File: src/rtl/mult_sequencer.sv
// rtl/mult_sequencer.sv - shift-add 32x32 multiply sequencer driving an external 33-bit adder
// Optional feature macro: MULT_SKIP_ADD_EN (fold the shift into ADD when B[0]=0).
module mult_sequencer #(
    parameter int WIDTH = 32
) (
    input  logic                 Clk,
    input  logic                 Reset_n,
    input  logic                 start,
    input  logic [WIDTH-1:0]     multiplicand,
    input  logic [WIDTH-1:0]     multiplier,
    input  logic [WIDTH-1:0]     S,
    input  logic                 x,
    output logic [WIDTH-1:0]     A,
    output logic [WIDTH-1:0]     Switches,
    output logic                 sub,
    output logic                 outputEnable,
    output logic [2*WIDTH-1:0]   product,
    output logic                 busy,
    output logic                 done
);

    localparam int CW = $clog2(WIDTH);
    localparam logic [CW-1:0] CNT_LAST = CW'(WIDTH - 1);

    typedef enum logic [1:0] {
        IDLE  = 2'd0,
        ADD   = 2'd1,
        SHIFT = 2'd2,
        DONE  = 2'd3
    } state_t;

    state_t           state;
    state_t           state_next;
    logic [WIDTH-1:0] a_q;
    logic [WIDTH-1:0] b_q;
    logic [WIDTH-1:0] m_q;
    logic             xr_q;
    logic [CW-1:0]    cnt_q;

    wire last_iter = (cnt_q == CNT_LAST);

    assign A        = a_q;
    assign Switches = m_q;
    assign product  = {a_q, b_q};

    // State register; reset aborts any operation in flight.
    always_ff @(posedge Clk or negedge Reset_n) begin
        if (!Reset_n) begin
            state <= IDLE;
        end else begin
            state <= state_next;
        end
    end

    // Next-state selection; start is only looked at in IDLE so a busy unit cannot be restarted.
    always_comb begin
        state_next = state;
        case (state)
            IDLE: begin
                if (start) begin
                    state_next = ADD;
                end
            end
            ADD: begin
`ifdef MULT_SKIP_ADD_EN
                if (b_q[0]) begin
                    state_next = SHIFT;
                end else begin
                    state_next = last_iter ? DONE : ADD;
                end
`else
                state_next = SHIFT;
`endif
            end
            SHIFT: begin
                state_next = last_iter ? DONE : ADD;
            end
            DONE: begin
                state_next = IDLE;
            end
            default: begin
                state_next = IDLE;
            end
        endcase
    end

    // Control outputs; the adder is enabled only for an ADD with a set multiplier bit.
    always_comb begin
        sub          = 1'b0;
        busy         = (state != IDLE);
        done         = (state == DONE);
        outputEnable = (state == ADD) && b_q[0];
    end

    // Datapath registers: load on accepted start, accumulate in ADD, shift {xr,A,B} right in SHIFT.
    always_ff @(posedge Clk or negedge Reset_n) begin
        if (!Reset_n) begin
            a_q   <= '0;
            b_q   <= '0;
            m_q   <= '0;
            xr_q  <= 1'b0;
            cnt_q <= '0;
        end else begin
            case (state)
                IDLE: begin
                    if (start) begin
                        m_q   <= multiplicand;
                        b_q   <= multiplier;
                        a_q   <= '0;
                        xr_q  <= 1'b0;
                        cnt_q <= '0;
                    end
                end
                ADD: begin
                    if (b_q[0]) begin
                        // Adder carry is only trusted while it is enabled.
                        a_q  <= S;
                        xr_q <= x;
                    end else begin
`ifdef MULT_SKIP_ADD_EN
                        // No add happened, so xr is 0 and the shift can be done right away.
                        a_q   <= {1'b0, a_q[WIDTH-1:1]};
                        b_q   <= {a_q[0], b_q[WIDTH-1:1]};
                        cnt_q <= cnt_q + 1'b1;
`endif
                    end
                end
                SHIFT: begin
                    a_q   <= {xr_q, a_q[WIDTH-1:1]};
                    b_q   <= {a_q[0], b_q[WIDTH-1:1]};
                    xr_q  <= 1'b0;
                    cnt_q <= cnt_q + 1'b1;
                end
                default: begin
                end
            endcase
        end
    end

endmodule
File: config.mk
export PLATFORM = ihp-sg13g2
export DESIGN_NAME = mult_sequencer
export DESIGN_NICKNAME = d
export VERILOG_FILES = /design/src/rtl/mult_sequencer.sv
export SDC_FILE = /design/constraint.sdc
export NUM_CORES = 1
export LEC_CHECK = 0
export ABC_CLOCK_PERIOD_IN_PS = 1990
export BUFFER_PORTS_ARGS = -buffer_cell sg13g2_buf_2
export CORE_ASPECT_RATIO = 1.1
export CORE_MARGIN = 22
export CORE_UTILIZATION = 54
export DETAILED_ROUTE_END_ITERATION = 6
export PLACE_DENSITY_LB_ADDON = 0.15
export SLEW_MARGIN = 30
export SYNTH_ARGS = -nofsm -noshare
export SYNTH_HDL_FRONTEND = slang
export SYNTH_SLANG_ARGS = --single-unit
File: constraint.sdc
create_clock -name Clk -period 1.99 [get_ports Clk]
set_input_delay 0.398 -clock Clk [delete_from_list [all_inputs] [get_ports Clk]]
set_output_delay 0.398 -clock Clk [all_outputs]
set_load 0.03 [all_outputs]
==> impl_results.md, run 1 <==
- Fin nets: 769
- CP endpoint kind: output port
- # IOs: 232
- CP startpoint: state[0]
- Family with the most delay on the worst path: buffers and inverters
- Syn Std Cell Area: 9430 um^2
- Die Span Y: 183 um
- Tapcells: 0
- DRC Markers: 0
- Worst r2r src: state[1]
- Worst path slowest cell: dfrbpq_1
- Root Buffer: buf_4
- Metal2 WL: 11.6 mm
- Min Tclk post-route: 1.60 ns
- RSZ-0062 raised after global routing: false
- Chip width: 170 um
- Slew Limit Fails: 0
- Critical Path Start Type: flop
- Min Hold Slack: 0.253 ns
- Buf+Inv Stages, Crit Path: 4
- Clock skew: 0.00477 ns
- Share of cells above drive strength 1: 0.424
- Final setup violation count: 0
- Row count: 36
- Arrival @ worst endpoint: 1.20 ns
- ANT nets after route: 0
- Worst setup margin: 0.394 ns
- Min-Delay Startpoint: multiplicand[28]
- Period utilization: 0.802
- CTS-repair resized insts: 0
- Num CTS Buffers: 17
- Drt initial violations: 293
- Initial Util: 0.551
- Inst Count DP: 650
- Sequential share of the synthesized area: 0.540
- Delay of the slowest critical-path stage: 0.20 ns
- Total wire length: 21.4 mm
- Max-Cap Viols: 0
- Via density: 6.04
- P per Cell Area: 910 nW/um^2
- Antenna violations before repair: 0
- Port Buf Inserts: 230
- DR pass1 iterations: 4
- DR WL Metal3: 9.44 mm
- Number of global-route vias before repair: 4,391
- Failing checks: fanout limit
- Top cells by count, synth: 104 x dfrbpq_1, 94 x mux2_1, 37 x buf_1, 35 x a22oi_1, 32 x a221oi_1
- Crit-path cells: buf_1 -> inv_2 -> buf_1 -> nor2_1 -> buf_2
- Total track usage: 0.0903
- Max-Slew Margin vs Limit: 0.875
- Worst-path clk slew: 0.04 ns
- Area of the die: 31,000 um^2
- Worst-Margin Slew: 0.315 ns
- Register bit count reported by yosys: 104
- DR vias: 4,079
- Net Count, Synth: 521
- Final hold viol count: 0
- Peak VDD IR: 12.2 mV
- Avg Cell Area, Syn: 22.4 um^2
- Distinct cells, synth: 27
- Fill cells: 837
- Total congestion overflow: 0
- Global-route wire length before repair: 31.4 mm
- Leakage: 425 nW
- Clock Latency Late Sink: 0.34 ns
- Prevailing post-synth register cell: dfrbpq_1
- Core ar.: 17,100 um^2
- Placer congestion estimate: 0.582
- Synth area leaders: dfrbpq_1 54%, mux2_1 18%, a221oi_1 4.9%, a21oi_2 4.6%, a22oi_1 4.0%
- Worst-path maximum fanout: 8
- CP required: 1.59 ns
- Hold Crit Class: in2reg
- Top-count cell post-synth: dfrbpq_1
- Clock sink count: 104
- Setup TNS: 0 ns
- Max-fanout violation count: 1
- Layout area overhead: 23.1%
- Synth warn: 1
- Post-synth top area share: 0.540
- Max Root-Sink Buffers: 2
- Post-DP HPWL: 17.7 mm
- Largest net degree at the start of global routing: 17
- Status: complete, but fails checks
- DR WL Metal4: 375 um
- Post-Syn Instances: 421
- Pre-CTS WS: 0.584 ns
- Routed len/inst: 31.7 um
- Most frequent CP cell: buf_1
- H-tree depth: 4
- Yosys top cell by area: dfrbpq_1
- Max Freq: 626 MHz
- Diodes inserted: 0
- CTS tree: built
- Post-CTS Hold Buffers: 0
- Non-filler cells, final: 675
- Crit Path Class: reg2out
- Post-CTS Setup Inserts: 0
where the power goes:
| part | total, mW | internal, mW | switching, mW |
|---|---|---|---|
| logic | 4.63 | 1.91 | 2.72 |
| clock network | 1.12 | 0.619 | 0.497 |
| registers | 4.81 | 4.30 | 0.519 |
placed cells by master, fill, tap and decap left out:
cell	count
a21oi_2	30
inv_2	2
nand2b_1	1
a22oi_1	35
nand2_1	3
inv_1	10
nand4_1	3
and2_1	3
dfrbpq_1	104
nor2b_2	2
a221oi_1	32
nand3_1	3
nand3b_1	2
nor2b_1	5
o21ai_1	12
a21oi_1	4
buf_4	1
nor2_1	4
buf_1	70
buf_8	16
mux2_1	94
tielo	1
or2_1	2
buf_2	233
nor2_2	2
and3_1	1
metal layers:
metal   up-vias  global-route usage  share of wire
Metal3       82               0.143           0.44
Metal5        -                   0              0
Metal2     1877               0.227           0.54
Metal4        0                   0          0.018
Metal1     2120                   -              -
worst paths after layout:
check	slack, ns	depth (start not counted)	to
worst max-delay path	0.39	5	done
worst min-delay path	0.25	2	Switches[28]
worst max register to register	0.59	6	b_q[9]
worst min register to register	0.31	2	b_q[31]
max in group asynchronous	1.12	3	A[9]
min in group asynchronous	0.31	1	Switches[10]
metrics by stage:
step | total power [mW] | util | area (um^2)
floorplan | 8.28 | - | 9430
global placement | 9.44 | 0.653 | 11200
detailed placement | 9.53 | 0.653 | 11200
CTS | 10.7 | 0.679 | 11600
global route | 11.1 | 0.679 | 11600
finish | 10.6 | 0.679 | 11600
worst reg2reg max path: stages, from the launching register on:
cell and delay [ns]:
dfrbpq_1 0.21, buf_1 0.15, buf_1 0.17, nor2_2 0.12
nor2_2 0.17, buf_1 0.26, mux2_1 0.21
kinds of logic after synthesis:
family | share of synthesized area
flops | 0.540
buf+inv | 0.0958
compound gates | 0.151
mux | 0.181
simple gates | 0.0314
other cells | 0.000769
registers in the layout (all words and copies together), names as in the netlist:
name,cells
cnt_q,5
b_q,32
xr_q,1
A,32
Switches,32
state,2
cell type report:
cell class / instances / area, um^2 / area share
inverters: 4 / 25.4 / 0.00219
repair buffers: 303 / 2620 / 0.226
flip-flops and latches: 104 / 5090 / 0.439
clock inverters: 8 / 43.5 / 0.00375
clock buffers: 17 / 392 / 0.0337
tie cells: 1 / 7.26 / 0.000625
multi-input cells: 238 / 3430 / 0.295
No activity file was read; power rests on OpenSTA's default activity.
==> inputs of run 2 (changes only) <==
- ABC_AREA: default -> 1
- ABC_CLOCK_PERIOD_IN_PS: 1990 -> 1300
- CORE_UTILIZATION: 54 -> 45
- clock period: 1.99 -> 1.3 ns (I/O delays scaled with it)
==> run 2 against run 1 <==
  * The run still ends with fanout limit unresolved
  * Sequential share of layout area is 2.2 points lower
  * Clock skew is 0.0011 ns higher
  * Hold slack worse by 0.096 ns
==> impl_results.md, run 2 <==
- Status: complete, but fails checks
- Failing checks: fanout limit
- Largest net degree at the start of global routing: 17
- Crit-path cells: inv_1 -> nor2_1 -> nand2_2 -> inv_1 -> buf_2
- Gate power share: 0.286
- Leakage: 586 nW
- Slew Limit Fails: 0
- Final setup violation count: 0
- Max-Slew Margin vs Limit: 0.901
- Yosys top cell by area: dfrbpq_1
- Core ar.: 20,200 um^2
- Worst path slowest cell: dfrbpq_1
- Net Sw Frac: 0.293
- Area of the die: 35,400 um^2
- Worst-path clk slew: 0.03 ns
- DR pass1 iterations: 4
- Max-fanout violation count: 1
- Peak VDD IR: 11.7 mV
- Worst Hold End: Switches[28]
- Synth warn: 1
- Top cells by count, synth: 142 x nand2_1, 104 x dfrbpq_1, 70 x inv_1, 66 x nand3_1, 66 x o21ai_1
- Register bit count reported by yosys: 104
- Initial Util: 0.462
- Most frequent CP cell: inv_1
- Clk network pwr share: 0.229
- Routed len/inst: 26.8 um
- Die Span Y: 195 um
- DR vias: 4,672
- Chip width: 181 um
- DR WL Metal4: 266 um
- CP endpoint kind: output port
- DRC Markers: 0
- Clock Latency Late Sink: 0.29 ns
- Post-route cell area: 12,200 um^2
- Syn Std Cell Area: 9350 um^2
- Total wire length: 23.2 mm
- Worst-Margin Slew: 0.248 ns
- Diodes inserted: 0
- Global-route wire length before repair: 35.3 mm
- Tapcells: 0
- Metal2 WL: 11.9 mm
- Fin nets: 958
- Period utilization: 0.921
- Clock skew: 0.00590 ns
- Most frequent cells in the layout: 242 x buf_2, 141 x nand2_1, 104 x dfrbpq_1, 78 x inv_1
- Most common cell after layout, fill and taps aside: buf_2
- Row count: 39
- Number of global-route vias before repair: 5,073
- Layout area overhead: 30.8%
- CTS tree: built
- ANT nets after route: 0
- Hold Crit Class: in2reg
- Net Count, Synth: 702
- Worst-path maximum fanout: 5
- Arrival @ worst endpoint: 0.94 ns
- Sw power: 3.56 mW
- Worst R2R End: b_q[7]
- Prevailing post-synth register cell: dfrbpq_1
- RSZ-0062 raised after global routing: false
- Total track usage: 0.0876
- Num CTS Buffers: 17
- Inst Count DP: 838
- Non-filler cells, final: 864
- Root Buffer: buf_8
- Min Tclk post-route: 1.20 ns
- Worst r2r src: state[0]
- Int Power: 8.58 mW
- Crit Path Class: reg2out
- Worst hold stages: 2
- Flop pwr share: 0.485
- DR WL Metal3: 11.0 mm
- Reg2reg setup slack: 0.13 ns
- Distinct cells, synth: 17
- Max Root-Sink Buffers: 2
- Max-Cap Viols: 0
- CP required: 1.04 ns
- Synth area leaders: dfrbpq_1 54%, nand2_1 11%, nand3_1 6.4%, o21ai_1 6.4%, mux2_1 6.2%
- Port Buf Inserts: 230
- Buf+Inv Stages, Crit Path: 3
- Critical Path Start Type: flop
- Drt initial violations: 192
- Post-CTS Hold Buffers: 0
- P per Cell Area: 993 nW/um^2
- # IOs: 232
- Min Hold Slack: 0.156 ns
- Min-Delay Startpoint: multiplicand[28]
- Post-synth top area share: 0.545
- Antenna violations before repair: 0
- Family with the most delay on the worst path: buffers and inverters
- Setup TNS: 0 ns
- H-tree depth: 4
- Avg Cell Area, Syn: 15.5 um^2
- Share of cells above drive strength 1: 0.304
- Post-DP HPWL: 18.9 mm
- Max Freq: 835 MHz
- R2r worst-path depth: 7
- Clock sink count: 104
- Delay of the slowest critical-path stage: 0.22 ns
- Via density: 5.41
- Placed cell area: 11,400 um^2
- Sequential share of the synthesized area: 0.545
- Total congestion overflow: 0
- Placer congestion estimate: 0.619
- Top-count cell post-synth: nand2_1
- Final hold viol count: 0
- Post-Syn Instances: 602
## run 2: changes by cell type after synthesis, moves of 11 or more
| cell | previous run | this run |
|---|---|---|
| o21ai_1 | 12 | 66 |
| a21oi_2 | 30 | 0 |
| inv_1 | 2 | 70 |
| nand2b_1 | 1 | 32 |
| buf_8 | 13 | 2 |
| a22oi_1 | 35 | 0 |
| mux2_1 | 94 | 32 |
| nand3_1 | 3 | 66 |
| nand2_1 | 3 | 142 |
| a221oi_1 | 32 | 0 |
| buf_1 | 37 | 48 |
## run 2: power groups by stage
stage	Sequential (mW)	Combinational [mW]	Clock, mW
2_1_floorplan	6.56	1.52	0
3_3_place_gp	5.90	3.46	0
3_5_place_dp	5.92	3.49	0
4_1_cts	5.89	3.51	2.84
5_1_grt	5.96	3.77	2.95
6_report	5.88	3.47	2.78
## run 2: metrics by stage
| step | worst slack (ns) | power [mW] | utilization |
|---|---|---|---|
| 3_3_place_gp | 0.184 | 9.37 | 0.564 |
| 5_1_grt | 0.0102 | 12.7 | 0.604 |
| 2_1_floorplan | 0.257 | 8.08 | - |
| 3_5_place_dp | 0.125 | 9.41 | 0.564 |
| 4_1_cts | 0.0728 | 12.2 | 0.604 |
| 6_report | 0.103 | 12.1 | 0.604 |
## run 2: worst max path at each step
stage	from	to	slack, ns	depth (start not counted)
2_1_floorplan	state[0]	outputEnable	0.26	7
3_3_place_gp	start	b_q[6]	0.18	7
3_5_place_dp	state[0]	A[10]	0.13	7
4_1_cts	state[0]	outputEnable	0.07	5
5_1_grt	state[0]	outputEnable	0.01	5
6_report	state[0]	outputEnable	0.10	5
## run 2: what timing repair did
| item | in CTS | in global routing |
|---|---|---|
| setup buffers | 1 | 0 |
| endpoints found under the setup margin | 1 | 0 |
| gates resized for setup | 1 | 0 |
## run 2: cells by family (layout without fill, tap and decap cells)
family / Yosys count / after routing / synth area share
buffers and inverters: 141 / 403 / 0.107
other: 1 / 1 / 0.000776
DFF: 104 / 104 / 0.545
muxes: 32 / 32 / 0.0621
and+or+nand+nor: 253 / 253 / 0.216
AOI/OAI and AO/OA: 71 / 71 / 0.0689
## run 2: area by class of cell
type,count,area (um^2)
clock buffer,17,749
clock inverter,8,43.5
fill,1081,8010
inverter,70,381
multi-input combinational,356,3250
sequential,104,5090
tie,1,7.26
timing repair buffer,308,2700
## run 2: routing by layer
layer,track usage,share of wire
Metal2,0.208,0.51
Metal3,0.149,0.47
Metal4,0,0.011
Metal5,0,0
## run 2: worst reg2reg max path: cells and delay by family, from the launching register on
family                 cells  stage delay, ns
AO/OA/AOI/OAI              1            0.05
flip-flops                 1            0.22
buffers and inverters      3            0.51
AND/OR/NAND/NOR            3            0.27
==> inputs of run 3 (changes only) <==
- CELL_PAD_IN_SITES_DETAIL_PLACEMENT: default -> 0
- CELL_PAD_IN_SITES_GLOBAL_PLACEMENT: default -> 1
- CORE_UTILIZATION: 45 -> 34
- PLACE_DENSITY_LB_ADDON: 0.15 -> 0.1
==> run 3 against run 2 <==
  * The flow still finishes with violations (fanout limit)
  * Non-clock buffer count up 1
  * Combinational power about the same
  * Maximum frequency about the same
  * Die area up 24%
  * Flip-flop and latch count unchanged
  * Count of clock-buffer cells in the layout unchanged
  * Register-to-register slack better by 0.03 ns
  * Hold slack worse by 0.0016 ns
==> impl_results.md, run 3 (synthesis gave the netlist of run 2 again) <==
- Status: complete, but fails checks
- Failing checks: fanout limit
- Placed cell area: 11,500 um^2
- Share of cells above drive strength 1: 0.320
- Leakage: 981 nW
- Pre-CTS WS: 0.128 ns
- Peak VDD IR: 20.0 mV
- Most common cell after layout, fill and taps aside: buf_2
- CP required: 1.04 ns
- Total power: 12.2 mW
- Diodes inserted: 0
- Die Span Y: 218 um
- Crit Path Class: reg2out
- Post-route cell area: 12,300 um^2
- Worst-path clk slew: 0.03 ns
- ANT nets after route: 0
- Antenna violations before repair: 0
- Final hold viol count: 0
- Via density: 5.27
- Layout area overhead: 32.1%
- Setup TNS: 0 ns
- Arrival @ worst endpoint: 0.94 ns
- Max Freq: 835 MHz
- Total track usage: 0.0723
- Row count: 45
- Num CTS Buffers: 17
- CP startpoint: state[0]
- Fin nets: 959
- DR vias: 4,557
- Clock Latency Late Sink: 0.30 ns
- Total wire length: 23.6 mm
- Initial Util: 0.348
- Worst r2r src: state[0]
- Routed len/inst: 27.3 um
- Global-route wire length before repair: 36.3 mm
- Slew Limit Fails: 0
- Post-CTS Setup Inserts: 0
- CTS tree: built
- Post-DP HPWL: 19.5 mm
- Most frequent cells in the layout: 247 x buf_2, 141 x nand2_1, 104 x dfrbpq_1, 78 x inv_1
- Worst-path maximum fanout: 5
- Worst-Margin Slew: 0.360 ns
- Clock sink count: 104
- Hold Crit Class: in2reg
- Max-Cap Viols: 0
- Worst setup margin: 0.102 ns
- Non-filler cells, final: 865
- Min Tclk post-route: 1.20 ns
- Min-Delay Startpoint: multiplicand[2]
- # IOs: 232
- DR pass1 iterations: 4
- Port Buf Inserts: 230
- Max Root-Sink Buffers: 2
- Period utilization: 0.922
- Number of global-route vias before repair: 5,124
- P per Cell Area: 988 nW/um^2
- Fill cells: 1,672
- Root Buffer: buf_8
- DRC Markers: 0
- Chip width: 202 um
- Area of the die: 44,000 um^2
- Total congestion overflow: 0
- Largest net degree at the start of global routing: 17
- Core ar.: 26,900 um^2
- Tapcells: 0
- Clock skew: 0.00712 ns
- Max-fanout violation count: 1
- H-tree depth: 4
- CP endpoint kind: output port
- Inst Count DP: 840
- Drt initial violations: 188
- Placer congestion estimate: 0.594
- Critical Path Start Type: flop
- Final setup violation count: 0
- Max-Slew Margin vs Limit: 0.856
-- run 3: cell count changes in the layout (fill, tap and decap cells not counted) --
cell / delta
buf_1: -12
buf_2: +5
buf_8: +5
buf_4: +3
nor2_1: -1
nor2_2: +1
-- run 3: repair_timing --
| item | CTS | global route |
|---|---|---|
| hold buffers | 0 | 0 |
| pin swaps | 0 | 0 |
| setup endpoints to repair | 1 | 18 |
| hold endpoints to repair | 0 | 0 |
| resized for setup | 1 | 1 |
| gates cloned | 0 | 0 |
-- run 3: area by class of cell --
cell class | count | area (um^2) | share of cell area
Multi-Input combinational cell | 356 | 3260 | 0.264
Clock buffer | 17 | 749 | 0.0607
Timing Repair Buffer | 309 | 2820 | 0.228
Tie cell | 1 | 7.26 | 0.000588
Clock inverter | 8 | 43.5 | 0.00353
Sequential cell | 104 | 5090 | 0.413
Inverter | 70 | 381 | 0.0309
-- run 3: power breakdown --
part	total (mW)	internal (mW)	switching, mW
sequential	5.87	5.49	0.389
combinational	3.50	1.28	2.22
clock	2.82	1.86	0.961
-- run 3: path summary, 6_finish.rpt --
kind | endpoint | slack [ns] | cells past startpoint
min in group asynchronous | Switches[29] | 0.21 | 1
setup reg to reg | A[21] | 0.16 | 8
setup / recovery | outputEnable | 0.10 | 5
hold / removal | Switches[2] | 0.15 | 2
hold reg to reg | cnt_q[4] | 0.28 | 2
max in group asynchronous | b_q[14] | 0.65 | 3
-- run 3: through the flow --
step           hold WS (ns)   util
2_1_floorplan         0.260      -
3_3_place_gp          0.271  0.430
3_5_place_dp          0.279  0.430
4_1_cts               0.125  0.460
5_1_grt               0.120  0.460
6_report              0.155  0.460
-- run 3: metal layers --
metal	part of all wire	GRT usage	vias to the layer above	wire, um
Metal3	0.46	0.121	26	11000
Metal2	0.53	0.172	2054	12500
Metal4	0.0079	0.00161	0	186
Metal1	-	-	2477	-
Metal5	0	0	-	0
-- run 3: critical path, cell delays in order (launching register included) --
cell	delay (ns)
dfrbpq_1	0.21
inv_1	0.08
nor2_2	0.08
nand2_2	0.10
inv_1	0.06
buf_2	0.12
